This run uses the IHP SG13G2 PDK with a modified .lib file. The gates' delay, capacitance and power values were changed, so the results differ from those of the original IHP SG13G2. The other PDK files (.lef, .gds, wire RC) are unchanged.

`src/rtl/fpu_pkg.sv`:
```
// Shared types and constants for the fraction product engine and its unpack helper.
package fpu_pkg;

    localparam int unsigned MAN_W  = 23;
    localparam int unsigned EXP_W  = 8;
    localparam int unsigned BIAS   = 127;
    localparam int unsigned SIG_W  = MAN_W + 1;
    localparam int unsigned PROD_W = 2 * SIG_W;
    localparam int unsigned SUM_W  = EXP_W + 2;
    localparam int unsigned CNT_W  = 5;

    typedef struct packed {
        logic             sign;
        logic [EXP_W-1:0] exp;
        logic [MAN_W-1:0] man;
    } fp32_t;

    typedef enum logic [1:0] {
        IDLE = 2'd0,
        MUL  = 2'd1,
        DONE = 2'd2
    } fpe_state_e;

    // Signed ea+eb-BIAS; wide enough that the full range -125..381 is exact.
    function automatic logic signed [SUM_W-1:0] exp_sum(input logic [EXP_W-1:0] ea,
                                                        input logic [EXP_W-1:0] eb);
        return SUM_W'(ea) + SUM_W'(eb) - SUM_W'(BIAS);
    endfunction

endpackage

```
`src/rtl/fraction_product_engine_if.sv`:
```
// Operand/result handshake bundle between a producer, the engine and the normalizer.
interface fraction_product_engine_if;
    import fpu_pkg::*;

    logic             in_valid;
    logic             in_ready;
    fp32_t            a;
    fp32_t            b;
    logic             out_valid;
    logic             out_ready;
    logic [SIG_W-1:0] fraction;
    logic [EXP_W-1:0] exponent;
    logic             sign;
    logic             sticky;
    logic             zero;
    logic             inf_nan;
    logic             exp_ovf;
    logic             exp_unf;

    modport master (
        output in_valid, a, b, out_ready,
        input  in_ready, out_valid, fraction, exponent, sign, sticky,
               zero, inf_nan, exp_ovf, exp_unf
    );

    modport slave (
        input  in_valid, a, b, out_ready,
        output in_ready, out_valid, fraction, exponent, sign, sticky,
               zero, inf_nan, exp_ovf, exp_unf
    );

endinterface

```
`src/rtl/fpu_unpack.sv`:
```
// Splits a single-precision operand into fields and classifies zero/denormal and inf/NaN.
module fpu_unpack
    import fpu_pkg::*;
(
    input  fp32_t            op,
    output logic             sign,
    output logic [EXP_W-1:0] exp,
    output logic [SIG_W-1:0] sig,
    output logic             is_zero,
    output logic             is_special
);

    assign sign       = op.sign;
    assign exp        = op.exp;
    assign sig        = {1'b1, op.man};
    assign is_zero    = (op.exp == '0);
    assign is_special = (op.exp == {EXP_W{1'b1}});

endmodule

```
`src/rtl/fraction_product_engine.sv`:
```
// Sequential shift-add single-precision mantissa multiplier feeding the normalizer.
module fraction_product_engine
    import fpu_pkg::*;
(
    input  logic                      clk,
    input  logic                      rst_n,
    fraction_product_engine_if.slave  bus
);

    localparam logic signed [SUM_W-1:0] EXP_TOP = SUM_W'(255);
    localparam logic signed [SUM_W-1:0] EXP_BOT = SUM_W'(0);

    fpe_state_e               state_q, state_d;
    logic [CNT_W-1:0]         cnt_q, cnt_d;
    logic [PROD_W-1:0]        acc_q, acc_d;
    logic [SIG_W-1:0]         mcand_q, mcand_d;
    logic [SIG_W-1:0]         mplier_q, mplier_d;
    logic signed [SUM_W-1:0]  exp_q, exp_d;
    logic                     sign_q, sign_d;
    logic                     zero_q, zero_d;
    logic                     inf_nan_q, inf_nan_d;

    logic             sa, sb, za, zb, xa, xb;
    logic [EXP_W-1:0] ea, eb;
    logic [SIG_W-1:0] ma, mb;

    fpu_unpack u_unpack_a (
        .op(bus.a), .sign(sa), .exp(ea), .sig(ma), .is_zero(za), .is_special(xa)
    );

    fpu_unpack u_unpack_b (
        .op(bus.b), .sign(sb), .exp(eb), .sig(mb), .is_zero(zb), .is_special(xb)
    );

    // Next-state and datapath updates; zero classification wins over inf/NaN.
    always_comb begin
        state_d   = state_q;
        cnt_d     = cnt_q;
        acc_d     = acc_q;
        mcand_d   = mcand_q;
        mplier_d  = mplier_q;
        exp_d     = exp_q;
        sign_d    = sign_q;
        zero_d    = zero_q;
        inf_nan_d = inf_nan_q;

        case (state_q)
            IDLE: begin
                if (bus.in_valid) begin
                    sign_d    = sa ^ sb;
                    exp_d     = exp_sum(ea, eb);
                    zero_d    = za | zb;
                    inf_nan_d = ~(za | zb) & (xa | xb);
                    cnt_d     = '0;
                    acc_d     = '0;
                    mcand_d   = ma;
                    mplier_d  = mb;
                    state_d   = (za | zb | xa | xb) ? DONE : MUL;
                end
            end
            MUL: begin
                if (mplier_q[cnt_q]) begin
                    acc_d = acc_q + (PROD_W'(mcand_q) << cnt_q);
                end
                cnt_d = cnt_q + CNT_W'(1);
                if (cnt_q == CNT_W'(MAN_W)) begin
                    state_d = DONE;
                end
            end
            DONE: begin
                if (bus.out_ready) begin
                    state_d = IDLE;
                end
            end
            default: state_d = IDLE;
        endcase
    end

    always_ff @(posedge clk or negedge rst_n) begin
        if (!rst_n) begin
            state_q   <= IDLE;
            cnt_q     <= '0;
            acc_q     <= '0;
            mcand_q   <= '0;
            mplier_q  <= '0;
            exp_q     <= '0;
            sign_q    <= 1'b0;
            zero_q    <= 1'b0;
            inf_nan_q <= 1'b0;
        end else begin
            state_q   <= state_d;
            cnt_q     <= cnt_d;
            acc_q     <= acc_d;
            mcand_q   <= mcand_d;
            mplier_q  <= mplier_d;
            exp_q     <= exp_d;
            sign_q    <= sign_d;
            zero_q    <= zero_d;
            inf_nan_q <= inf_nan_d;
        end
    end

    // Result fields decode straight from registers and read as zero outside DONE.
    logic normal_path;
    assign normal_path   = bus.out_valid & ~zero_q & ~inf_nan_q;

    assign bus.in_ready  = (state_q == IDLE);
    assign bus.out_valid = (state_q == DONE);
    assign bus.fraction  = bus.out_valid ? acc_q[PROD_W-1:SIG_W] : '0;
    assign bus.sticky    = bus.out_valid & (|acc_q[SIG_W-1:0]);
    assign bus.sign      = bus.out_valid & sign_q;
    assign bus.zero      = bus.out_valid & zero_q;
    assign bus.inf_nan   = bus.out_valid & inf_nan_q;
    assign bus.exponent  = !normal_path ? (bus.inf_nan ? {EXP_W{1'b1}} : '0)
                                        : exp_q[EXP_W-1:0];
    assign bus.exp_ovf   = normal_path & (exp_q >= EXP_TOP);
    assign bus.exp_unf   = normal_path & (exp_q <= EXP_BOT);

endmodule

```
`src/flat_wrapper.sv`:
```
// flat-port wrapper written by rule: the top's interface ports become plain ports
module fraction_product_engine_flat import fpu_pkg::*;
  (clk, rst_n, bus_in_valid, bus_a, bus_b, bus_out_ready, bus_in_ready, bus_out_valid, bus_fraction, bus_exponent, bus_sign, bus_sticky, bus_zero, bus_inf_nan, bus_exp_ovf, bus_exp_unf);
  fraction_product_engine_if bus_i ();
  input  logic clk;
  input  logic rst_n;
  input wire logic [$bits(bus_i.in_valid)-1:0] bus_in_valid;
  input wire logic [$bits(bus_i.a)-1:0] bus_a;
  input wire logic [$bits(bus_i.b)-1:0] bus_b;
  input wire logic [$bits(bus_i.out_ready)-1:0] bus_out_ready;
  output wire logic [$bits(bus_i.in_ready)-1:0] bus_in_ready;
  output wire logic [$bits(bus_i.out_valid)-1:0] bus_out_valid;
  output wire logic [$bits(bus_i.fraction)-1:0] bus_fraction;
  output wire logic [$bits(bus_i.exponent)-1:0] bus_exponent;
  output wire logic [$bits(bus_i.sign)-1:0] bus_sign;
  output wire logic [$bits(bus_i.sticky)-1:0] bus_sticky;
  output wire logic [$bits(bus_i.zero)-1:0] bus_zero;
  output wire logic [$bits(bus_i.inf_nan)-1:0] bus_inf_nan;
  output wire logic [$bits(bus_i.exp_ovf)-1:0] bus_exp_ovf;
  output wire logic [$bits(bus_i.exp_unf)-1:0] bus_exp_unf;
  assign bus_i.in_valid = bus_in_valid;
  assign bus_i.a = bus_a;
  assign bus_i.b = bus_b;
  assign bus_i.out_ready = bus_out_ready;
  assign bus_in_ready = bus_i.in_ready;
  assign bus_out_valid = bus_i.out_valid;
  assign bus_fraction = bus_i.fraction;
  assign bus_exponent = bus_i.exponent;
  assign bus_sign = bus_i.sign;
  assign bus_sticky = bus_i.sticky;
  assign bus_zero = bus_i.zero;
  assign bus_inf_nan = bus_i.inf_nan;
  assign bus_exp_ovf = bus_i.exp_ovf;
  assign bus_exp_unf = bus_i.exp_unf;
  fraction_product_engine u_core (.clk(clk), .rst_n(rst_n), .bus(bus_i));
endmodule
```
`config.mk`:
```
export PLATFORM = ihp-sg13g2
export DESIGN_NAME = fraction_product_engine_flat
export DESIGN_NICKNAME = d
export VERILOG_FILES = /design/src/rtl/fpu_pkg.sv /design/src/rtl/fraction_product_engine_if.sv /design/src/rtl/fpu_unpack.sv /design/src/rtl/fraction_product_engine.sv /design/src/flat_wrapper.sv
export SDC_FILE = /design/constraint.sdc
export NUM_CORES = 1
export LEC_CHECK = 0
export ABC_AREA = 0
export BUFFER_PORTS_ARGS = -buffer_cell sg13g2_buf_2
export CORE_MARGIN = 24
export CORE_UTILIZATION = 57
export CTS_BUF_LIST = sg13g2_buf_16
export CTS_CLUSTER_SIZE = 7
export DETAILED_ROUTE_END_ITERATION = 6
export LIB_FILES = /design/modified/sg13g2_stdcell_typ_1p20V_25C.lib
export PLACE_DENSITY = 0.79
export SYNTH_ARGS = -nofsm -noshare
export SYNTH_HDL_FRONTEND = slang
export SYNTH_SLANG_ARGS = --single-unit
```
`constraint.sdc`:
```
create_clock -name clk -period 5.5 [get_ports clk]
set_clock_uncertainty 0.15 [all_clocks]
set_input_delay 0.825 -clock clk [delete_from_list [all_inputs] [get_ports clk]]
set_output_delay 0.825 -clock clk [all_outputs]
set_load 0.02 [all_outputs]
```
`ihp-sg13g2_excerpts/config.mk`:
```
# Excerpt of ihp-sg13g2/config.mk
# A value set with ?= is a default, which the design's own settings replace.
export DONT_USE_CELLS += \
sg13g2_lgcp_1 \
sg13g2_sighold \
sg13g2_slgcp_1 \
sg13g2_dfrbp_2
export IO_PLACER_V ?= Metal2
export IO_PLACER_H ?= Metal3
export MIN_ROUTING_LAYER    ?= Metal2
export MAX_ROUTING_LAYER    ?= Metal5
```
`ihp-sg13g2_excerpts/tech.lef`:
```
# Excerpt of ihp-sg13g2/lef/sg13g2_tech.lef
LAYER Metal1
  TYPE ROUTING ;
  DIRECTION HORIZONTAL ;
  PITCH 0.42 ;
  WIDTH 0.16 ;
END Metal1
LAYER Metal2
  TYPE ROUTING ;
  DIRECTION VERTICAL ;
  PITCH 0.48 ;
  WIDTH 0.20 ;
END Metal2
LAYER Metal3
  TYPE ROUTING ;
  DIRECTION HORIZONTAL ;
  PITCH 0.42 ;
  WIDTH 0.20 ;
END Metal3
LAYER Metal4
  TYPE ROUTING ;
  DIRECTION VERTICAL ;
  PITCH 0.48 ;
  WIDTH 0.20 ;
END Metal4
LAYER Metal5
  TYPE ROUTING ;
  DIRECTION HORIZONTAL ;
  PITCH 0.42 ;
  WIDTH 0.20 ;
END Metal5
# Excerpt of ihp-sg13g2/lef/sg13g2_stdcell.lef
SITE CoreSite
  CLASS CORE ;
  SIZE 0.48 BY 3.78 ;
END CoreSite
```
`ihp-sg13g2_excerpts/setRC.tcl`:
```
# Excerpt of ihp-sg13g2/setRC.tcl
# kohm/um and pF/um, for estimates until the routed wires are extracted.
set_layer_rc -layer Metal2 -resistance 2.53519E-03 -capacitance 1.69121E-04
set_layer_rc -layer Metal3 -resistance 1.54329E-03 -capacitance 1.82832E-04
set_layer_rc -layer Metal4 -resistance 6.31424E-04 -capacitance 1.66454E-04
set_layer_rc -layer Metal5 -resistance 6.84051E-04 -capacitance 8.57431E-05
set_wire_rc -signal -resistance 2.07259E-03 -capacitance 1.73072E-04
set_wire_rc -clock -resistance 2.48603E-03 -capacitance 1.44812E-04
```
`ihp-sg13g2_excerpts/modified/cells.lib`:
```
/* modified .lib: these are not the original PDK's values */
/* Excerpt of the modified library that the flow read. It holds, for a selection of cell families,
   the type with the most total area after synthesis of the first run. It also covers part of the
   worst setup path after layout of the first run. Some of that path's arcs have their delay table,
   with only the index points near the path's slews and loads. Where several tables fit an arc's
   edges, the slowest sets its delay; tables that set no delay on this path are left out. The other
   tables are samples, cut to their first index points. Everything else is left out. */
/* /design/modified/sg13g2_stdcell_typ_1p20V_25C.lib (modified) */
library (sg13g2_stdcell_typ_1p20V_25C) {
  delay_model : table_lookup;
  capacitive_load_unit (1,pf);
  leakage_power_unit : "1pW";
  time_unit : "1ns";
  voltage_unit : "1V";
  nom_voltage : 1.2;
  power_lut_template (POWER_7x7ds1) {
    variable_1 : input_transition_time;
    variable_2 : total_output_net_capacitance;
  }
  lu_table_template (TIMING_DELAY_7x7ds1) {
    variable_1 : input_net_transition;
    variable_2 : total_output_net_capacitance;
  }
  power_lut_template (passive_POWER_7x1ds1) {
    variable_1 : input_transition_time;
  }
  cell (sg13g2_a21oi_1) {
    area : 9.072;
    cell_leakage_power : 75.5548;
    pin (Y) {
      direction : "output";
      function : "!((A1*A2)+B1)";
    }
    pin (A1) {
      direction : "input";
      capacitance : 0.0036167;
    }
    pin (A2) {
      direction : "input";
      capacitance : 0.00365939;
    }
    pin (B1) {
      direction : "input";
      capacitance : 0.00345395;
    }
  }
  cell (sg13g2_a21oi_2) {
    area : 14.5152;
    pin (Y) {
      direction : "output";
      function : "!((A1*A2)+B1)";
      timing () {
        related_pin : "A2";
        timing_sense : negative_unate;
        timing_type : combinational;
        cell_fall (TIMING_DELAY_7x7ds1) {
          index_1 ("0.0966, 0.174, 0.3294");
          index_2 ("0.001, 0.0468");
          values ( \
            "0.0831276, 0.212128", \
            "0.10483, 0.251172", \
            "0.134661, 0.315653" \
          );
        }
      }
    }
    pin (A1) {
      direction : "input";
      capacitance : 0.00697565;
    }
    pin (A2) {
      direction : "input";
      capacitance : 0.00729634;
    }
    pin (B1) {
      direction : "input";
      capacitance : 0.00676813;
    }
  }
  cell (sg13g2_and2_1) {
    area : 9.072;
    cell_leakage_power : 101.831;
    pin (X) {
      direction : "output";
      function : "(A*B)";
      timing () {
        related_pin : "A";
        timing_sense : positive_unate;
        timing_type : combinational;
        cell_fall (TIMING_DELAY_7x7ds1) {
          index_1 ("0.0186, 0.0966, 0.174");
          index_2 ("0.001, 0.0234, 0.039");
          values ( \
            "0.0902088, 0.179677, 0.235555", \
            "0.1439, 0.235598, 0.291702", \
            "0.177365, 0.271627, 0.328062" \
          );
        }
      }
    }
    pin (A) {
      direction : "input";
      capacitance : 0.00322905;
    }
    pin (B) {
      direction : "input";
      capacitance : 0.00322087;
    }
  }
  cell (sg13g2_buf_1) {
    area : 7.2576;
    cell_leakage_power : 112.523;
    pin (X) {
      direction : "output";
      function : "A";
    }
    pin (A) {
      direction : "input";
      capacitance : 0.00221812;
    }
  }
  cell (sg13g2_buf_2) {
    area : 9.072;
    pin (X) {
      direction : "output";
      function : "A";
      timing () {
        related_pin : "A";
        timing_sense : positive_unate;
        timing_type : combinational;
        cell_rise (TIMING_DELAY_7x7ds1) {
          index_1 ("0.0186, 0.0966, 0.174");
          index_2 ("0.001, 0.0468");
          values ( \
            "0.0841024, 0.189303", \
            "0.140263, 0.247085", \
            "0.1766, 0.285643" \
          );
        }
      }
    }
    pin (A) {
      direction : "input";
      capacitance : 0.00256687;
    }
  }
  cell (sg13g2_dfrbpq_1) {
    area : 48.9888;
    cell_leakage_power : 270.573;
    pin (Q) {
      direction : "output";
      function : "IQ";
    }
    pin (CLK) {
      direction : "input";
      capacitance : 0.00326822;
      internal_power () {
        rise_power (passive_POWER_7x1ds1) {
          index_1 ("0.0186, 0.0966");
          values ( \
            "0.00740136, 0.00714254" \
          );
        }
      }
    }
    pin (D) {
      direction : "input";
      capacitance : 0.00167515;
    }
    pin (RESET_B) {
      direction : "input";
      capacitance : 0.00600226;
    }
    ff (IQ,IQN) {
      clear : "RESET_B'";
      clocked_on : "CLK";
      next_state : "D";
    }
  }
  cell (sg13g2_dfrbpq_2) {
    area : 50.8032;
    pin (Q) {
      direction : "output";
      function : "IQ";
      timing () {
        related_pin : "CLK";
        timing_sense : non_unate;
        timing_type : rising_edge;
        cell_rise (TIMING_DELAY_7x7ds1) {
          index_1 ("0.0186, 0.0966");
          index_2 ("0.001, 0.0468");
          values ( \
            "0.254568, 0.363652", \
            "0.311643, 0.420713" \
          );
        }
      }
    }
    pin (CLK) {
      direction : "input";
      capacitance : 0.00327929;
    }
    pin (D) {
      direction : "input";
      capacitance : 0.00167947;
    }
    pin (RESET_B) {
      direction : "input";
      capacitance : 0.00605425;
    }
    ff (IQ,IQN) {
      clear : "RESET_B'";
      clocked_on : "CLK";
      next_state : "D";
    }
  }
  cell (sg13g2_inv_1) {
    area : 5.4432;
    cell_leakage_power : 44.1022;
    pin (Y) {
      direction : "output";
      function : "!(A)";
      timing () {
        related_pin : "A";
        timing_sense : negative_unate;
        timing_type : combinational;
        cell_rise (TIMING_DELAY_7x7ds1) {
          index_1 ("0.0186, 0.0966");
          index_2 ("0.001, 0.0234");
          values ( \
            "0.0394842, 0.163002", \
            "0.0764801, 0.244568" \
          );
        }
      }
    }
    pin (A) {
      direction : "input";
      capacitance : 0.00283878;
    }
  }
  cell (sg13g2_mux2_1) {
    area : 18.144;
    cell_leakage_power : 214.315;
    pin (X) {
      direction : "output";
      function : "(!S*A0)+(S*A1)";
      internal_power () {
        related_pin : "S";
        rise_power (POWER_7x7ds1) {
          index_1 ("0.0186, 0.0966, 0.174");
          index_2 ("0.001, 0.0234");
          values ( \
            "0.00635374, 0.00662016", \
            "0.0062898, 0.00654271", \
            "0.00626796, 0.00647131" \
          );
        }
      }
    }
    pin (A0) {
      direction : "input";
      capacitance : 0.00255811;
    }
    pin (A1) {
      direction : "input";
      capacitance : 0.00265384;
    }
    pin (S) {
      direction : "input";
      capacitance : 0.00464629;
    }
  }
  cell (sg13g2_mux2_2) {
    area : 19.9584;
    pin (X) {
      direction : "output";
      function : "(!S*A0)+(S*A1)";
      timing () {
        related_pin : "A1";
        timing_sense : positive_unate;
        timing_type : combinational;
        cell_fall (TIMING_DELAY_7x7ds1) {
          index_1 ("0.0186, 0.0966");
          index_2 ("0.001, 0.0468");
          values ( \
            "0.221313, 0.388603", \
            "0.284067, 0.452016" \
          );
        }
      }
    }
    pin (A0) {
      direction : "input";
      capacitance : 0.00255031;
    }
    pin (A1) {
      direction : "input";
      capacitance : 0.00264525;
    }
    pin (S) {
      direction : "input";
      capacitance : 0.00463881;
    }
  }
  cell (sg13g2_nand2_1) {
    area : 7.2576;
    cell_leakage_power : 81.2456;
    pin (Y) {
      direction : "output";
      function : "!(A*B)";
    }
    pin (A) {
      direction : "input";
      capacitance : 0.00349198;
    }
    pin (B) {
      direction : "input";
      capacitance : 0.00360353;
    }
  }
  cell (sg13g2_nand4_1) {
    area : 10.8864;
    pin (Y) {
      direction : "output";
      function : "!(A*B*C*D)";
      timing () {
        related_pin : "B";
        timing_sense : negative_unate;
        timing_type : combinational;
        cell_rise (TIMING_DELAY_7x7ds1) {
          index_1 ("0.0186, 0.0966, 0.174");
          index_2 ("0.001, 0.0234");
          values ( \
            "0.0578003, 0.175115", \
            "0.110791, 0.255618", \
            "0.140273, 0.320931" \
          );
        }
      }
    }
    pin (A) {
      direction : "input";
      capacitance : 0.00347395;
    }
    pin (B) {
      direction : "input";
      capacitance : 0.00364251;
    }
    pin (C) {
      direction : "input";
      capacitance : 0.00366517;
    }
    pin (D) {
      direction : "input";
      capacitance : 0.0036292;
    }
  }
  cell (sg13g2_nor2_1) {
    area : 7.2576;
    cell_leakage_power : 59.7049;
    pin (Y) {
      direction : "output";
      function : "!(A+B)";
    }
    pin (A) {
      direction : "input";
      capacitance : 0.00328393;
    }
    pin (B) {
      direction : "input";
      capacitance : 0.00315258;
    }
  }
  cell (sg13g2_nor3_2) {
    area : 16.3296;
    pin (Y) {
      direction : "output";
      function : "!(A+B+C)";
      timing () {
        related_pin : "A";
        timing_sense : negative_unate;
        timing_type : combinational;
        cell_fall (TIMING_DELAY_7x7ds1) {
          index_1 ("0.0966, 0.174, 0.3294");
          index_2 ("0.001, 0.0468, 0.078");
          values ( \
            "0.0900155, 0.203952, 0.263115", \
            "0.118225, 0.262221, 0.330489", \
            "0.157081, 0.351134, 0.436784" \
          );
        }
      }
    }
    pin (A) {
      direction : "input";
      capacitance : 0.00622047;
    }
    pin (B) {
      direction : "input";
      capacitance : 0.00621194;
    }
    pin (C) {
      direction : "input";
      capacitance : 0.0060176;
    }
  }
  cell (sg13g2_o21ai_1) {
    area : 9.072;
    cell_leakage_power : 107.644;
    pin (Y) {
      direction : "output";
      function : "!((A1+A2)*B1)";
      timing () {
        related_pin : "B1";
        timing_sense : negative_unate;
        timing_type : combinational;
        when : "(!A1 * A2)";
        cell_rise (TIMING_DELAY_7x7ds1) {
          index_1 ("0.0186, 0.0966");
          index_2 ("0.001, 0.0234, 0.039");
          values ( \
            "0.0411517, 0.163065, 0.245157", \
            "0.0784874, 0.231192, 0.315069" \
          );
        }
      }
      internal_power () {
        related_pin : "B1";
        rise_power (POWER_7x7ds1) {
          index_1 ("0.0186, 0.0966");
          index_2 ("0.001, 0.0234");
          values ( \
            "0.00160531, 0.00209212", \
            "0.00145993, 0.00186839" \
          );
        }
      }
    }
    pin (A1) {
      direction : "input";
      capacitance : 0.00316926;
    }
    pin (A2) {
      direction : "input";
      capacitance : 0.00314016;
    }
    pin (B1) {
      direction : "input";
      capacitance : 0.00301705;
    }
  }
  cell (sg13g2_or2_1) {
    area : 9.072;
    cell_leakage_power : 75.8307;
    pin (X) {
      direction : "output";
      function : "(A+B)";
    }
    pin (A) {
      direction : "input";
      capacitance : 0.00234531;
    }
    pin (B) {
      direction : "input";
      capacitance : 0.00218226;
    }
  }
  cell (sg13g2_or4_1) {
    area : 14.5152;
    pin (X) {
      direction : "output";
      function : "(A+B+C+D)";
      timing () {
        related_pin : "C";
        timing_sense : positive_unate;
        timing_type : combinational;
        cell_fall (TIMING_DELAY_7x7ds1) {
          index_1 ("0.0186, 0.0966");
          index_2 ("0.001, 0.0234");
          values ( \
            "0.192836, 0.293337", \
            "0.222563, 0.323806" \
          );
        }
      }
    }
    pin (A) {
      direction : "input";
      capacitance : 0.00245846;
    }
    pin (B) {
      direction : "input";
      capacitance : 0.00237229;
    }
    pin (C) {
      direction : "input";
      capacitance : 0.00234117;
    }
    pin (D) {
      direction : "input";
      capacitance : 0.00226318;
    }
  }
  cell (sg13g2_xnor2_1) {
    area : 14.5152;
    cell_leakage_power : 114.913;
    pin (Y) {
      direction : "output";
      function : "!(A^B)";
      timing () {
        related_pin : "A";
        timing_sense : non_unate;
        timing_type : combinational;
        cell_rise (TIMING_DELAY_7x7ds1) {
          index_1 ("0.0186, 0.0966, 0.174");
          index_2 ("0.001, 0.0234");
          values ( \
            "0.0592917, 0.203192", \
            "0.0893122, 0.238255", \
            "0.107961, 0.26854" \
          );
        }
      }
    }
    pin (A) {
      direction : "input";
      capacitance : 0.0059591;
    }
    pin (B) {
      direction : "input";
      capacitance : 0.00539361;
    }
  }
}
```
Results with the modified .lib:
# Yosys cells after proc, flatten, opt, wreduce, memory -nomap -nowiden
# Cells that the tools add are included.
word_totals:
  reg_bits: 116
  latch_bits: 0
  word_cells: 67
  output_inout_bits: 40
  in_bits: 68
  rom_bits: 0
  mem_count: 0
  ram_bits: 0
classes:
  addsub: 4
  n_div: 0
  n_eq_ne: 9
  mux: 15
  magnitude_cmp: 3
  n_mul: 0
  reduce_logical: 9
  bitwise: 17
  shifts: 1
ops:
  columns: ["op", "count"]
  rows:
  - ["$mux 48", 2]
  - ["$pmux 48 s2", 1]
  - ["$add 48x48->48", 1]
  - ["$shl 24x5->48", 1]
  - ["$mux 24", 1]
  - ["$reduce_or 24->1", 1]
  - ["$eq 8x8->1 const B", 2]
  - ["$logic_not 8->1", 2]
  - ["$mux 8", 2]
  - ["$ge 10x9->1 const B", 1]
  - ["$le 10x1->1 const B", 1]
  - ["$pmux 5 s2", 1]
  - ["$sub 10x7->10 const B", 1]
  - ["$add 8x8->9", 1]
  - ["$and 1x1->1", 9]
  - ["$mux 2", 4]
  - ["$lt 5x6->1 const B", 1]
  - ["$pmux 2 s3", 1]
  - ["$reduce_and 3->1", 2]
  - ["$add 5x1->5 const B", 1]
  - ["$bmux 1 s5", 1]
  - ["$eq 5x5->1 const B", 1]
  - ["$mux 5", 1]
  - ["$ne 2x1->1 const B", 2]
  - ["10 further kinds", 17]

# Logic depth before layout (Yosys ltp)
# Gate-level depths: netlist of the first run.
logic_depth:
  ltp_word: 7
  mapped_depth: 26
  mapped_depth_nobuf: 17

# Hierarchy
# Synthesis of the first run repeated with hierarchy kept, for this count alone.
hier_totals:
  hier_cells: 1521
  hier_area_um2: 21210.2
modules_own_cells:
  columns: ["module", "instances", "area_each_um2", "cells_per_inst", "seq_area_each_um2"]
  rows:
  - ["fraction_product_engine", 1, 20553.4, 1441, 5682.7]
  - ["fpu_unpack", 2, 328.4, 40, 0.0]

# Worst setup path before layout of the first run
# Ideal clock, no wire load.
synth_path:
  path_kind: "register to register"
  start: "register u_core.cnt_q[1]"
  end: "register u_core.acc_q[47]"
  n_path_buf: 5
  path_stages_with_launch: 23
  setup_time_ps: 212
  arrival_ps: 5045
  t_required_ps: 5138
  slack_ps: 93
  synth_period_minus_slack_ps: 5407
  path_cell_list: "dfrbpq_1 buf_16 buf_16 mux4_1 mux2_2 mux2_2 a22oi_1 buf_8 xnor2_1 nand4_1 nor4_2 nand3_1 nor3_2 nor4_2 or3_1 buf_4 nor4_2 or4_1 buf_8 mux2_2 a21oi_2 a21oi_1 o21ai_1"
synth_between:
  elab_chain_cells: 4
synth_lines:
  columns: ["element", "line_no", "text"]
  rows:
  - ["start: declaration", "fraction_product_engine.sv:14", "logic [CNT_W-1:0] cnt_q, cnt_d;"]
  - ["start signal: assignment", "fraction_product_engine.sv:92", "cnt_q <= cnt_d;"]
  - ["$shl 24x5->48 or $bmux 1 s5 (tied branches)", "fraction_product_engine.sv:63, fraction_product_engine.sv:62", null]
  - ["$add 48x48->48 or $mux 1 (tied branches)", "fraction_product_engine.sv:63, fraction_product_engine.sv:62", null]
  - ["$mux 48 or $ne 2x1->1 (tied branches)", null, null]
  - ["$pmux 48 s2 or $reduce_and 3->1 (tied branches)", null, null]
  - ["end signal: assignment", "fraction_product_engine.sv:83", "acc_q <= '0;"]
  - ["end signal: assignment", "fraction_product_engine.sv:93", "acc_q <= acc_d;"]
  - ["end: declaration", "fraction_product_engine.sv:15", "logic [PROD_W-1:0] acc_q, acc_d;"]
# Several ways; a longest one is shown, not always the timed one. The select of a mux whose other input is x is not followed.
# A chain may end at the register's enable or synchronous reset.

# Worst setup path after layout of the first run
# Same ends and word-level chain as after synthesis.

# Use of the excerpt's cells after synthesis of the first run
synth_cell_usage:
  columns: ["lib_cell", "count", "area_um2"]
  rows:
  - ["dfrbpq_1", 115, 5633.7]
  - ["mux2_1", 106, 1923.3]
  - ["o21ai_1", 135, 1224.7]
  - ["buf_1", 131, 950.7]
  - ["nand2_1", 116, 841.9]
  - ["nor2_1", 109, 791.1]
  - ["a21oi_1", 82, 743.9]
  - ["xnor2_1", 49, 711.2]
  - ["buf_2", 56, 508.0]
  - ["and2_1", 53, 480.8]
  - ["inv_1", 80, 435.5]
  - ["or2_1", 22, 199.6]
  - ["nand4_1", 18, 196.0]
  - ["nor3_2", 4, 65.3]
  - ["mux2_2", 3, 59.9]
  - ["a21oi_2", 4, 58.1]
  - ["or4_1", 4, 58.1]
  - ["types not in the excerpt (24)", 403, 6103.7]
  - ["all cells", 1490, 20985.4]

# Worst setup path after layout of the first run, arc by arc
# With extracted wires. A load is pins plus wire; the timer also models wire resistance, so a delay can differ from the table's value at that load.
layout_launch:
  path_kind: "register to register"
  launch_clock_arrival_ns: 0.4593
layout_arcs:
  columns: ["lib_cell", "pins", "edge_in_out", "wire_delay_in_ns", "in_slew_ns", "fanout", "output_load_pF", "arc_delay_ns"]
  rows:
  - ["dfrbpq_2", "CLK->Q", "rise->rise", 0.0000, 0.0325, 5, 0.0382, 0.3529]
  - ["buf_2", "A->X", "rise->rise", 0.0006, 0.1331, 5, 0.0221, 0.2069]
  - ["buf_4", "A->X", "rise->rise", 0.0003, 0.0866, 7, 0.0450, 0.2150]
  - ["mux2_1", "S->X", "rise->fall", 0.0005, 0.0916, 4, 0.0156, 0.4022]
  - ["mux4_1", "A0->X", "fall->fall", 0.0001, 0.1442, 1, 0.0053, 0.4204]
  - ["mux2_2", "A1->X", "fall->fall", 0.0001, 0.0923, 3, 0.0244, 0.3661]
  - ["a21oi_2", "A2->Y", "fall->rise", 0.0006, 0.1298, 4, 0.0250, 0.1952]
  - ["nand2_2", "B->Y", "rise->fall", 0.0003, 0.1676, 2, 0.0104, 0.1780]
  - ["nand4_1", "B->Y", "fall->rise", 0.0001, 0.1622, 2, 0.0092, 0.1999]
  - ["nand3_1", "A->Y", "rise->fall", 0.0000, 0.1471, 1, 0.0058, 0.2112]
  - ["a221oi_1", "B2->Y", "fall->rise", 0.0001, 0.1649, 3, 0.0161, 0.3554]
  - ["nand3_1", "A->Y", "rise->fall", 0.0002, 0.3177, 1, 0.0096, 0.3395]
  - ["nor4_2", "A->Y", "fall->rise", 0.0001, 0.2675, 2, 0.0115, 0.3692]
  - ["nor3_2", "A->Y", "rise->fall", 0.0001, 0.2594, 2, 0.0120, 0.1808]
  - ["and2_1", "A->X", "fall->fall", 0.0002, 0.1197, 2, 0.0105, 0.1931]
  - ["or4_1", "C->X", "fall->fall", 0.0001, 0.0719, 3, 0.0135, 0.2692]
  - ["buf_1", "A->X", "fall->fall", 0.0002, 0.0884, 1, 0.0046, 0.1367]
  - ["a221oi_1", "B2->Y", "fall->rise", 0.0000, 0.0393, 1, 0.0098, 0.2342]
  - ["a21oi_2", "A2->Y", "rise->fall", 0.0001, 0.2237, 2, 0.0117, 0.1510]
  - ["or3_1", "C->X", "fall->fall", 0.0001, 0.0899, 1, 0.0039, 0.1723]
  - ["o21ai_1", "B1->Y", "fall->rise", 0.0000, 0.0437, 1, 0.0019, 0.0583]
layout_path_end:
  arrival_ns: 5.6707
  t_required_ns: 5.6115
  slack_ns: -0.0592

Results with the modified .lib:
==> results of run 1 <==
path summary, 6_finish.rpt:
kind	from	end	slack, ns	depth (start not counted)
max	u_core.cnt_q[1]	u_core.acc_q[47]	-0.06	20
min	u_core.acc_q[42]	u_core.acc_q[42]	0.31	1
max reg2reg	u_core.cnt_q[1]	u_core.acc_q[47]	-0.06	20
min reg2reg	u_core.acc_q[42]	u_core.acc_q[42]	0.31	1
max in group asynchronous	rst_n	u_core.acc_q[3]	3.21	4
min in group asynchronous	rst_n	u_core.sign_q	0.60	1
what timing repair did:
item,in CTS,in global routing
endpoints found under the hold margin,0,0
endpoints found under the setup margin,7,22
pin swaps,8,47
resized for setup,17,55
setup buffers,22,50
stage by stage:
stage                      util  hold WS (ns)  worst slack [ns]
after floorplan               -         0.276            0.0930
after global placement    0.610         0.295            0.0746
after detailed placement  0.610         0.301            -0.128
after CTS                 0.680         0.314            0.0124
after global routing      0.697         0.330            -0.298
final                     0.697         0.311           -0.0592
cells in the final DEF (no fill, tap or decap), types with 53 or more instances in the layout:
| cell | count |
|---|---|
| a21oi_1 | 77 |
| and2_1 | 53 |
| buf_1 | 308 |
| buf_2 | 146 |
| dfrbpq_1 | 112 |
| inv_1 | 92 |
| mux2_1 | 100 |
| nand2_1 | 114 |
| nor2_1 | 106 |
| o21ai_1 | 135 |
area by class of cell:
cell class / count / area, um^2
Clock buffer: 49 / 2220
Clock inverter: 13 / 70.8
Fill cell: 1627 / 11000
Inverter: 82 / 455
Multi-Input combinational cell: 1069 / 12800
Sequential cell: 115 / 5640
Timing Repair Buffer: 476 / 4020
cells by family (layout without fill, tap and decap cells):
family                 Yosys count  in the layout  synth area share
buffers and inverters          306            620             0.128
XOR/XNOR                        70             70            0.0484
AO/OA/AOI/OAI                  336            336             0.165
AND/OR/NAND/NOR                512            512             0.220
flip-flops                     115            115             0.268
multiplexers                   151            151             0.171
worst max-delay path, stage by stage (launching register included):
cell	delay, ns
dfrbpq_2	0.35
buf_2	0.21
buf_4	0.21
mux2_1	0.40
mux4_1	0.42
mux2_2	0.37
a21oi_2	0.20
nand2_2	0.18
nand4_1	0.20
nand3_1	0.21
a221oi_1	0.36
nand3_1	0.34
nor4_2	0.37
nor3_2	0.18
and2_1	0.19
or4_1	0.27
buf_1	0.14
a221oi_1	0.23
a21oi_2	0.15
or3_1	0.17
o21ai_1	0.06
routing by layer:
layer / wire length, um / GRT usage
Metal2: 24800 / 0.284
Metal4: 5180 / 0.0121
Metal3: 22100 / 0.177
Metal5: 128 / 0
power by group through the flow:
stage / combinational (W) / clock (W) / sequential (W)
after CTS: 0.00327 / 0.00128 / 0.00133
after global placement: 0.00308 / 0 / 0.00131
after global routing: 0.00382 / 0.00133 / 0.00138
after detailed placement: 0.00319 / 0 / 0.00133
after floorplan: 0.00254 / 0 / 0.00112
final: 0.00349 / 0.00128 / 0.00134
sequential cells by signal, indices dropped and copies added, names as in the netlist:
name and count:
u_core.mplier_q 24, u_core.sign_q 1, u_core.cnt_q 5, u_core.zero_q 1, u_core.mcand_q 23, u_core.exp_q 10, u_core.inf_nan_q 1, u_core.state_q 2
u_core.acc_q 48
==> flow_metrics.tcl, run 1 <==
set metrics [dict create \
    swShare 0.480 \
    yosys_warnings 1 \
    cts_tree "built" \
    postRouteAntennaNets 0 \
    syn_inst 1490 \
    synth.net_count 1558 \
    ys_seq_elements 115 \
    ys_types 41 \
    drv_fanout 1 \
    port_buffers 107 \
    initial_core_util 0.580 \
    cp.required_ns 5.61 \
    grt_pass1_wl_mm 78.7 \
    grt_max_degree 17 \
    maxCapViolations 0 \
    clock_sinks 115 \
    start_kind "flip-flop" \
    end_kind "flip-flop" \
    wl_mm 52.3 \
    fin_crit_ns 5.56 \
    worstSetupPathType "reg2reg" \
    hold_violations 0 \
    pin_count 108 \
    n_antenna_cell 0 \
    die_w_um 240 \
    numCtsBuffers 49 \
    outcome "complete, but fails checks" \
    rsz0062_at_grt "yes" \
    tightest_slew_ns 0.722 \
    setup-violations-final 1 \
    overflow 0 \
    power.internal_w 0.00318 \
    netlist.top_cell.by_area "dfrbpq_1" \
    violations "max-fanout violations, negative setup slack" \
    numPlacedInstances 1673 \
    critPathArrivalTime_ns 5.67 \
    die_area_um2 57500 \
    synth_flop_cell "dfrbpq_1" \
    htree_num_levels 5 \
    hold_class "reg2reg" \
    clockBufferDepth 3 \
    yosysSeqAreaShare 0.268 \
    holdBufCountCts 0 \
    placedInstanceArea_um2 22100 \
    grt_usage 0.115 \
    vias_per_cell 6.82 \
    path_clk_slew_ns 0.03 \
    leakage_nw 583 \
    fin_area_um2 25200 \
    power.density_nw_per_um2 242 \
    clk_latency_ns 0.47 \
    cp_max_fo 7 \
    drive_gt1_frac 0.154 \
    timing.final.ws_setup_ns -0.0592 \
    synth.most_common_cell "o21ai_1" \
    clockRootBuffer "buf_16" \
    area_delta_synth_final_pct 20.2 \
    die_h_um 240 \
    slew_viol_final 0 \
    dr.pass1.iters 5 \
    synth_common_cells "135 x o21ai_1, 131 x buf_1, 116 x nand2_1, 115 x dfrbpq_1, 109 x nor2_1" \
    coreArea_um2 36200 \
    drt-wirelength-per-cell_um 29.0 \
    place_congestion 0.568 \
    p_switching_w 0.00293 \
    netlist_area_um2 21000 \
    num_vias 12300 \
    synth_top_area_frac 0.268 \
    totalPowerFinal_w 0.00611 \
    drt_iter0_markers 1056 \
    first_global_vias 11700 \
    p_clk_frac 0.210 \
    synth_area_leaders "dfrbpq_1 27%, mux2_1 9.2%, mux4_1 7.6%" \
    final_cell_count_no_fill 1804 \
    post-route-period-util 1.01 \
    dp_hpwl_mm 38.1 \
    synth.avg_cell_area_um2 14.1 \
    antenna_found_initial 0 \
    ir_drop_uv 4120 \
    well_tap_count 0 \
    num_rows 50 \
    fin_nets 1861 \
    relSlewSlack 0.712 \
    p_comb_frac 0.571 \
    p_seq_frac 0.220 \
    fmax_ghz 0.180 \
    finalSetupTns_ns -0.0592 \
    drc 0 \
]
Note: power is estimated with default switching activity, not from simulation.
==> inputs of run 2 (changes only) <==
==> constraint.sdc (replaced) <==
create_clock -name clk -period 4.9 [get_ports clk]
set_clock_uncertainty 0.15 [all_clocks]
set_input_delay 0.735 -clock clk [delete_from_list [all_inputs] [get_ports clk]]
set_output_delay 0.735 -clock clk [all_outputs]
set_load 0.02 [all_outputs]
Results with the modified .lib:
==> run 2 against run 1 <==
Utilization grew 4.6 points. Via count grew 15%. The run still ends with max-fanout violations, negative setup slack unresolved. Hold slack gained 0.032 ns. First-iteration DRC count grew 51%. Power grew 24%. Sequential power grew 13%. Setup slack lost 1.0 ns. Global-route usage grew 1.9 points. Final area grew 6.6%. Cell count grew 9.6%. Non-clock buffer count grew 174.
==> flow_metrics.tcl, run 2 (same netlist as run 1, synthesis figures left out) <==
set metrics [dict create \
    outcome "complete, but fails checks" \
    violations "max-fanout violations, negative setup slack" \
    crit_start "u_core.cnt_q[1]" \
    metal3_wirelength_mm 24.7 \
    fillers 1438 \
    coreArea_um2 36200 \
    crit_end "u_core.acc_q[28]" \
    placedInstanceArea_um2 23200 \
    place_congestion 0.554 \
    start_kind "flip-flop" \
    post-route-period-util 1.22 \
    rsz0062_at_grt "yes" \
    first_global_vias 12800 \
    final_common_cell "buf_1" \
    die_w_um 240 \
    cp.required_ns 5.01 \
    critPathMaxStageDelay_ns 0.58 \
    slew_viol_final 0 \
    r2r_end "u_core.acc_q[28]" \
    antenna_found_initial 0 \
    layout_common_cells "450 x buf_1, 169 x buf_2, 135 x o21ai_1" \
    power.density_nw_per_um2 282 \
    multi_input_area_um2 13000 \
    drv_fanout 1 \
    num_rows 50 \
    drt_iter0_markers 1594 \
    relSlewSlack 0.750 \
    cts_tree "built" \
    well_tap_count 0 \
    fin_crit_ns 5.97 \
    hold_slack_ns 0.343 \
    initial_core_util 0.580 \
    leakage_nw 568 \
    numCtsBuffers 49 \
    num_vias 14200 \
    pin_count 108 \
    hold_violations 0 \
    drc 0 \
    hold_class "reg2reg" \
    wl_metal2_mm 29.3 \
    clock_sinks 115 \
    vias_per_cell 7.15 \
    timing.final.ws_setup_ns -1.07 \
    slowest_stage "mux4_1" \
    maxCapViolations 0 \
    top_register "u_core.acc_q" \
    ff_latch_area_um2 5640 \
    rr_worst_depth 29 \
    largest_reg_flops 48 \
    drt-wirelength-per-cell_um 32.5 \
    clockBufferDepth 3 \
    postRouteAntennaNets 0 \
    finalSetupTns_ns -15.02 \
    htree_num_levels 5 \
    wl_mm 64.3 \
    clockRootBuffer "buf_16" \
    reg2reg_from "u_core.cnt_q[1]" \
    n_antenna_cell 0 \
    cpMostUsedCell "buf_1" \
    critPathArrivalTime_ns 6.09 \
    fin_nets 2035 \
    grt_max_degree 17 \
    overflow 0 \
    dp_hpwl_mm 41.0 \
    grt_pass1_wl_mm 90.8 \
    grt_usage 0.134 \
    tightest_slew_ns 0.626 \
    dr.pass1.iters 5 \
    cp_max_fo 7 \
    setup-violations-final 30 \
    drive_gt1_frac 0.184 \
    holdBufCountCts 0 \
    port_buffers 107 \
    clk_latency_ns 0.48 \
    fin_area_um2 26900 \
    ir_drop_uv 5170 \
    end_kind "flip-flop" \
    pre_cts_ws_ns -0.580 \
    rrSetupSlack_ns -1.07 \
    die_h_um 240 \
    top_regs "u_core.acc_q (48), u_core.mplier_q (24), u_core.mcand_q (23)" \
    worstSetupPathType "reg2reg" \
    area_delta_synth_final_pct 28.2 \
    path_clk_slew_ns 0.03 \
    wl_metal4_mm 9.96 \
    fmax_ghz 0.167 \
    die_area_um2 57500 \
]
-- run 2: cell type report --
type	instances	share of cell area
multi-input combinational	1069	0.485
sequential	115	0.210
timing repair buffer	650	0.203
clock buffer	49	0.0826
inverter	82	0.0173
clock inverter	13	0.00263
-- run 2: timing repair --
item / 4_1_cts / 5_1_grt
endpoints found under the setup margin: 25 / 34
pin swaps: 46 / 60
setup buffers: 81 / 53
gates resized for setup: 58 / 77
-- run 2: worst min-delay path by stage --
stage	start	cells after the start	to	slack, ns
after floorplan	u_core.acc_q[42]	1	u_core.acc_q[42]	0.28
after global placement	u_core.acc_q[42]	1	u_core.acc_q[42]	0.29
after detailed placement	u_core.acc_q[42]	1	u_core.acc_q[42]	0.31
after CTS	u_core.acc_q[42]	1	u_core.acc_q[42]	0.33
after global routing	u_core.acc_q[42]	1	u_core.acc_q[42]	0.35
final	u_core.acc_q[42]	1	u_core.acc_q[42]	0.34
-- run 2: layer usage --
metal   GRT usage  share of wire  vias to the layer above
Metal5          0         0.0059                        -
Metal3      0.188           0.38                     1347
Metal2      0.342           0.46                     6503
Metal1          -              -                     6247
Metal4     0.0244           0.15                       53
-- run 2: through the flow --
step | utilization | instances | total power [W]
detailed placement | 0.641 | 1806 | 0.00533
global route | 0.743 | 1978 | 0.00806
finish | 0.743 | 1978 | 0.00760
global placement | 0.641 | 1806 | 0.00513
CTS | 0.728 | 1949 | 0.00708
floorplan | - | 1490 | 0.00411
-- run 2: critical path: cells and delay by family, from the launching register on --
family,cells,cell delay (ns)
buffers and inverters,18,2.39
xor gates and xnor gates,2,0.33
muxes,3,1.45
AOI/OAI and AO/OA,3,0.43
and+or+nand+nor,3,0.62
DFF,1,0.40
-- run 2: power breakdown --
part	internal, W	switching, W
logic	0.00168	0.00293
registers	0.00120	0.000318
clock network	0.000930	0.000538
total	0.00381	0.00379
==> inputs of run 3 (changes only) <==
--- a/config.mk
+++ b/config.mk
@@ -13,6 +13,7 @@
 export CTS_CLUSTER_SIZE = 7
 export DETAILED_ROUTE_END_ITERATION = 6
 export LIB_FILES = /design/modified/sg13g2_stdcell_typ_1p20V_25C.lib
+export MAX_ROUTING_LAYER = Metal4
 export PLACE_DENSITY = 0.79
 export SYNTH_ARGS = -nofsm -noshare
 export SYNTH_HDL_FRONTEND = slang
Results with the modified .lib:
==> run 3 against run 2 <==
Global-route usage rose by 5.1 points. Largest cell class unchanged. The flow still finishes with violations (max-fanout violations, negative setup slack). Combinational power barely moved. Register-to-register slack improved by 0.32 ns. Clock power barely moved.
==> flow_metrics.tcl, run 3 (same netlist as run 1, synthesis figures left out) <==
set metrics [dict create \
    outcome "complete, but fails checks" \
    violations "max-fanout violations, negative setup slack" \
    cp_max_fo 7 \
    totalPowerFinal_w 0.00756 \
    well_tap_count 0 \
    n_antenna_cell 0 \
    final_cell_count_no_fill 1979 \
    drv_fanout 1 \
    metal4_usage 0.0225 \
    drt_iter0_markers 1504 \
    tightest_slew_ns 0.612 \
    clockBufferDepth 3 \
    postRouteAntennaNets 0 \
    first_global_vias 12800 \
    clockRootBuffer "buf_16" \
    drc 0 \
    pin_count 108 \
    cts_tree "built" \
    metal2_usage 0.344 \
    power.density_nw_per_um2 282 \
    fillers 1439 \
    htree_num_levels 5 \
    die_w_um 240 \
    drive_gt1_frac 0.179 \
    num_vias 13900 \
    post-route-period-util 1.15 \
    antenna_found_initial 0 \
    hold_slack_ns 0.364 \
    cp.required_ns 5.00 \
    grt_pass1_wl_mm 91.2 \
    die_h_um 240 \
    rsz0062_at_grt "yes" \
    vias_per_cell 7.05 \
    relSlewSlack 0.756 \
    top_register "u_core.acc_q" \
    worstSetupPathType "reg2reg" \
    leakage_nw 569 \
    area_delta_synth_final_pct 27.9 \
    numPlacedInstances 1806 \
    clk_latency_ns 0.47 \
    clock_sinks 115 \
    setup-violations-final 27 \
    port_buffers 107 \
    slew_viol_final 0 \
    grt_max_degree 17 \
    drt-wirelength-per-cell_um 31.4 \
    fmax_ghz 0.177 \
    initial_core_util 0.580 \
    wl_mm 62.2 \
    critPathArrivalTime_ns 5.76 \
    start_kind "flip-flop" \
    dr.pass1.iters 6 \
    end_kind "flip-flop" \
    path_clk_slew_ns 0.03 \
    top_usage_layer "Metal2" \
    overflow 0 \
    die_area_um2 57500 \
    hold_violations 0 \
    hold_class "reg2reg" \
    largest_reg_flops 48 \
    pre_cts_ws_ns -0.580 \
    ir_drop_uv 4930 \
    layout_common_cells "449 x buf_1, 173 x buf_2, 135 x o21ai_1" \
    grt_usage 0.185 \
    fin_nets 2036 \
    maxCapViolations 0 \
    num_rows 50 \
    coreArea_um2 36200 \
    dp_hpwl_mm 41.0 \
    use_metal3 0.188 \
    top_regs "u_core.acc_q (48), u_core.mplier_q (24), u_core.mcand_q (23)" \
    fin_crit_ns 5.66 \
    final_common_cell "buf_1" \
    holdBufCountCts 0 \
    place_congestion 0.691 \
    numCtsBuffers 49 \
    timing.final.ws_setup_ns -0.758 \
]
==> run 3: power breakdown <==
group          total [W]  internal [W]  switching, W
registers        0.00150       0.00120      0.000302
clock network    0.00146      0.000930      0.000534
logic            0.00460       0.00169       0.00291
total            0.00756       0.00382       0.00374
==> run 3: what timing repair did <==
| action | CTS | global route |
|---|---|---|
| pin swaps | 46 | 63 |
| setup buffers | 81 | 58 |
| setup endpoints to repair | 25 | 34 |
| resized for setup | 58 | 65 |
==> run 3: stage by stage <==
stage	area, um^2	setup TNS, ns	util
CTS	26300	-5.00	0.728
global route	26800	-18.67	0.742
finish	26800	-13.04	0.742
detailed placement	23200	-7.57	0.641
floorplan	21000	-0.606	-
global placement	23200	-2.67	0.641
==> run 3: worst paths after layout <==
kind,startpoint,endpoint,slack [ns],depth (start not counted)
setup / recovery,u_core.cnt_q[1],u_core.acc_q[47],-0.76,21
hold / removal,u_core.acc_q[45],u_core.acc_q[45],0.36,1
setup reg to reg,u_core.cnt_q[1],u_core.acc_q[47],-0.76,21
hold reg to reg,u_core.acc_q[45],u_core.acc_q[45],0.36,1
max in group asynchronous,rst_n,u_core.mcand_q[11],2.83,4
min in group asynchronous,rst_n,u_core.exp_q[0],0.56,1
==> run 3: worst max-delay path, cell delays in order, from the launching register on <==
cell	delay [ns]
dfrbpq_2	0.38
buf_8	0.21
buf_8	0.13
mux4_1	0.49
mux2_2	0.41
buf_1	0.15
buf_1	0.11
mux4_1	0.43
a22oi_1	0.21
nand3_1	0.33
a221oi_1	0.36
nor3_2	0.19
and3_1	0.25
nor4_2	0.31
nor3_2	0.15
and2_1	0.17
or4_1	0.28
buf_1	0.16
a221oi_1	0.21
a21oi_2	0.14
or3_1	0.18
o21ai_1	0.07
==> run 3: metal layers <==
metal | wire (um) | share of wire
Metal3 | 24400 | 0.39
Metal5 | 0 | 0
Metal2 | 28800 | 0.46
Metal4 | 9040 | 0.15
==> run 3: area by class of cell <==
class	instances	area, um^2	area share
clock buffers	49	2220	0.0828
multi-input cells	1069	13000	0.484
flip-flops and latches	115	5640	0.210
inverters	82	464	0.0173
clock inverters	13	70.8	0.00264
repair buffers	651	5460	0.203
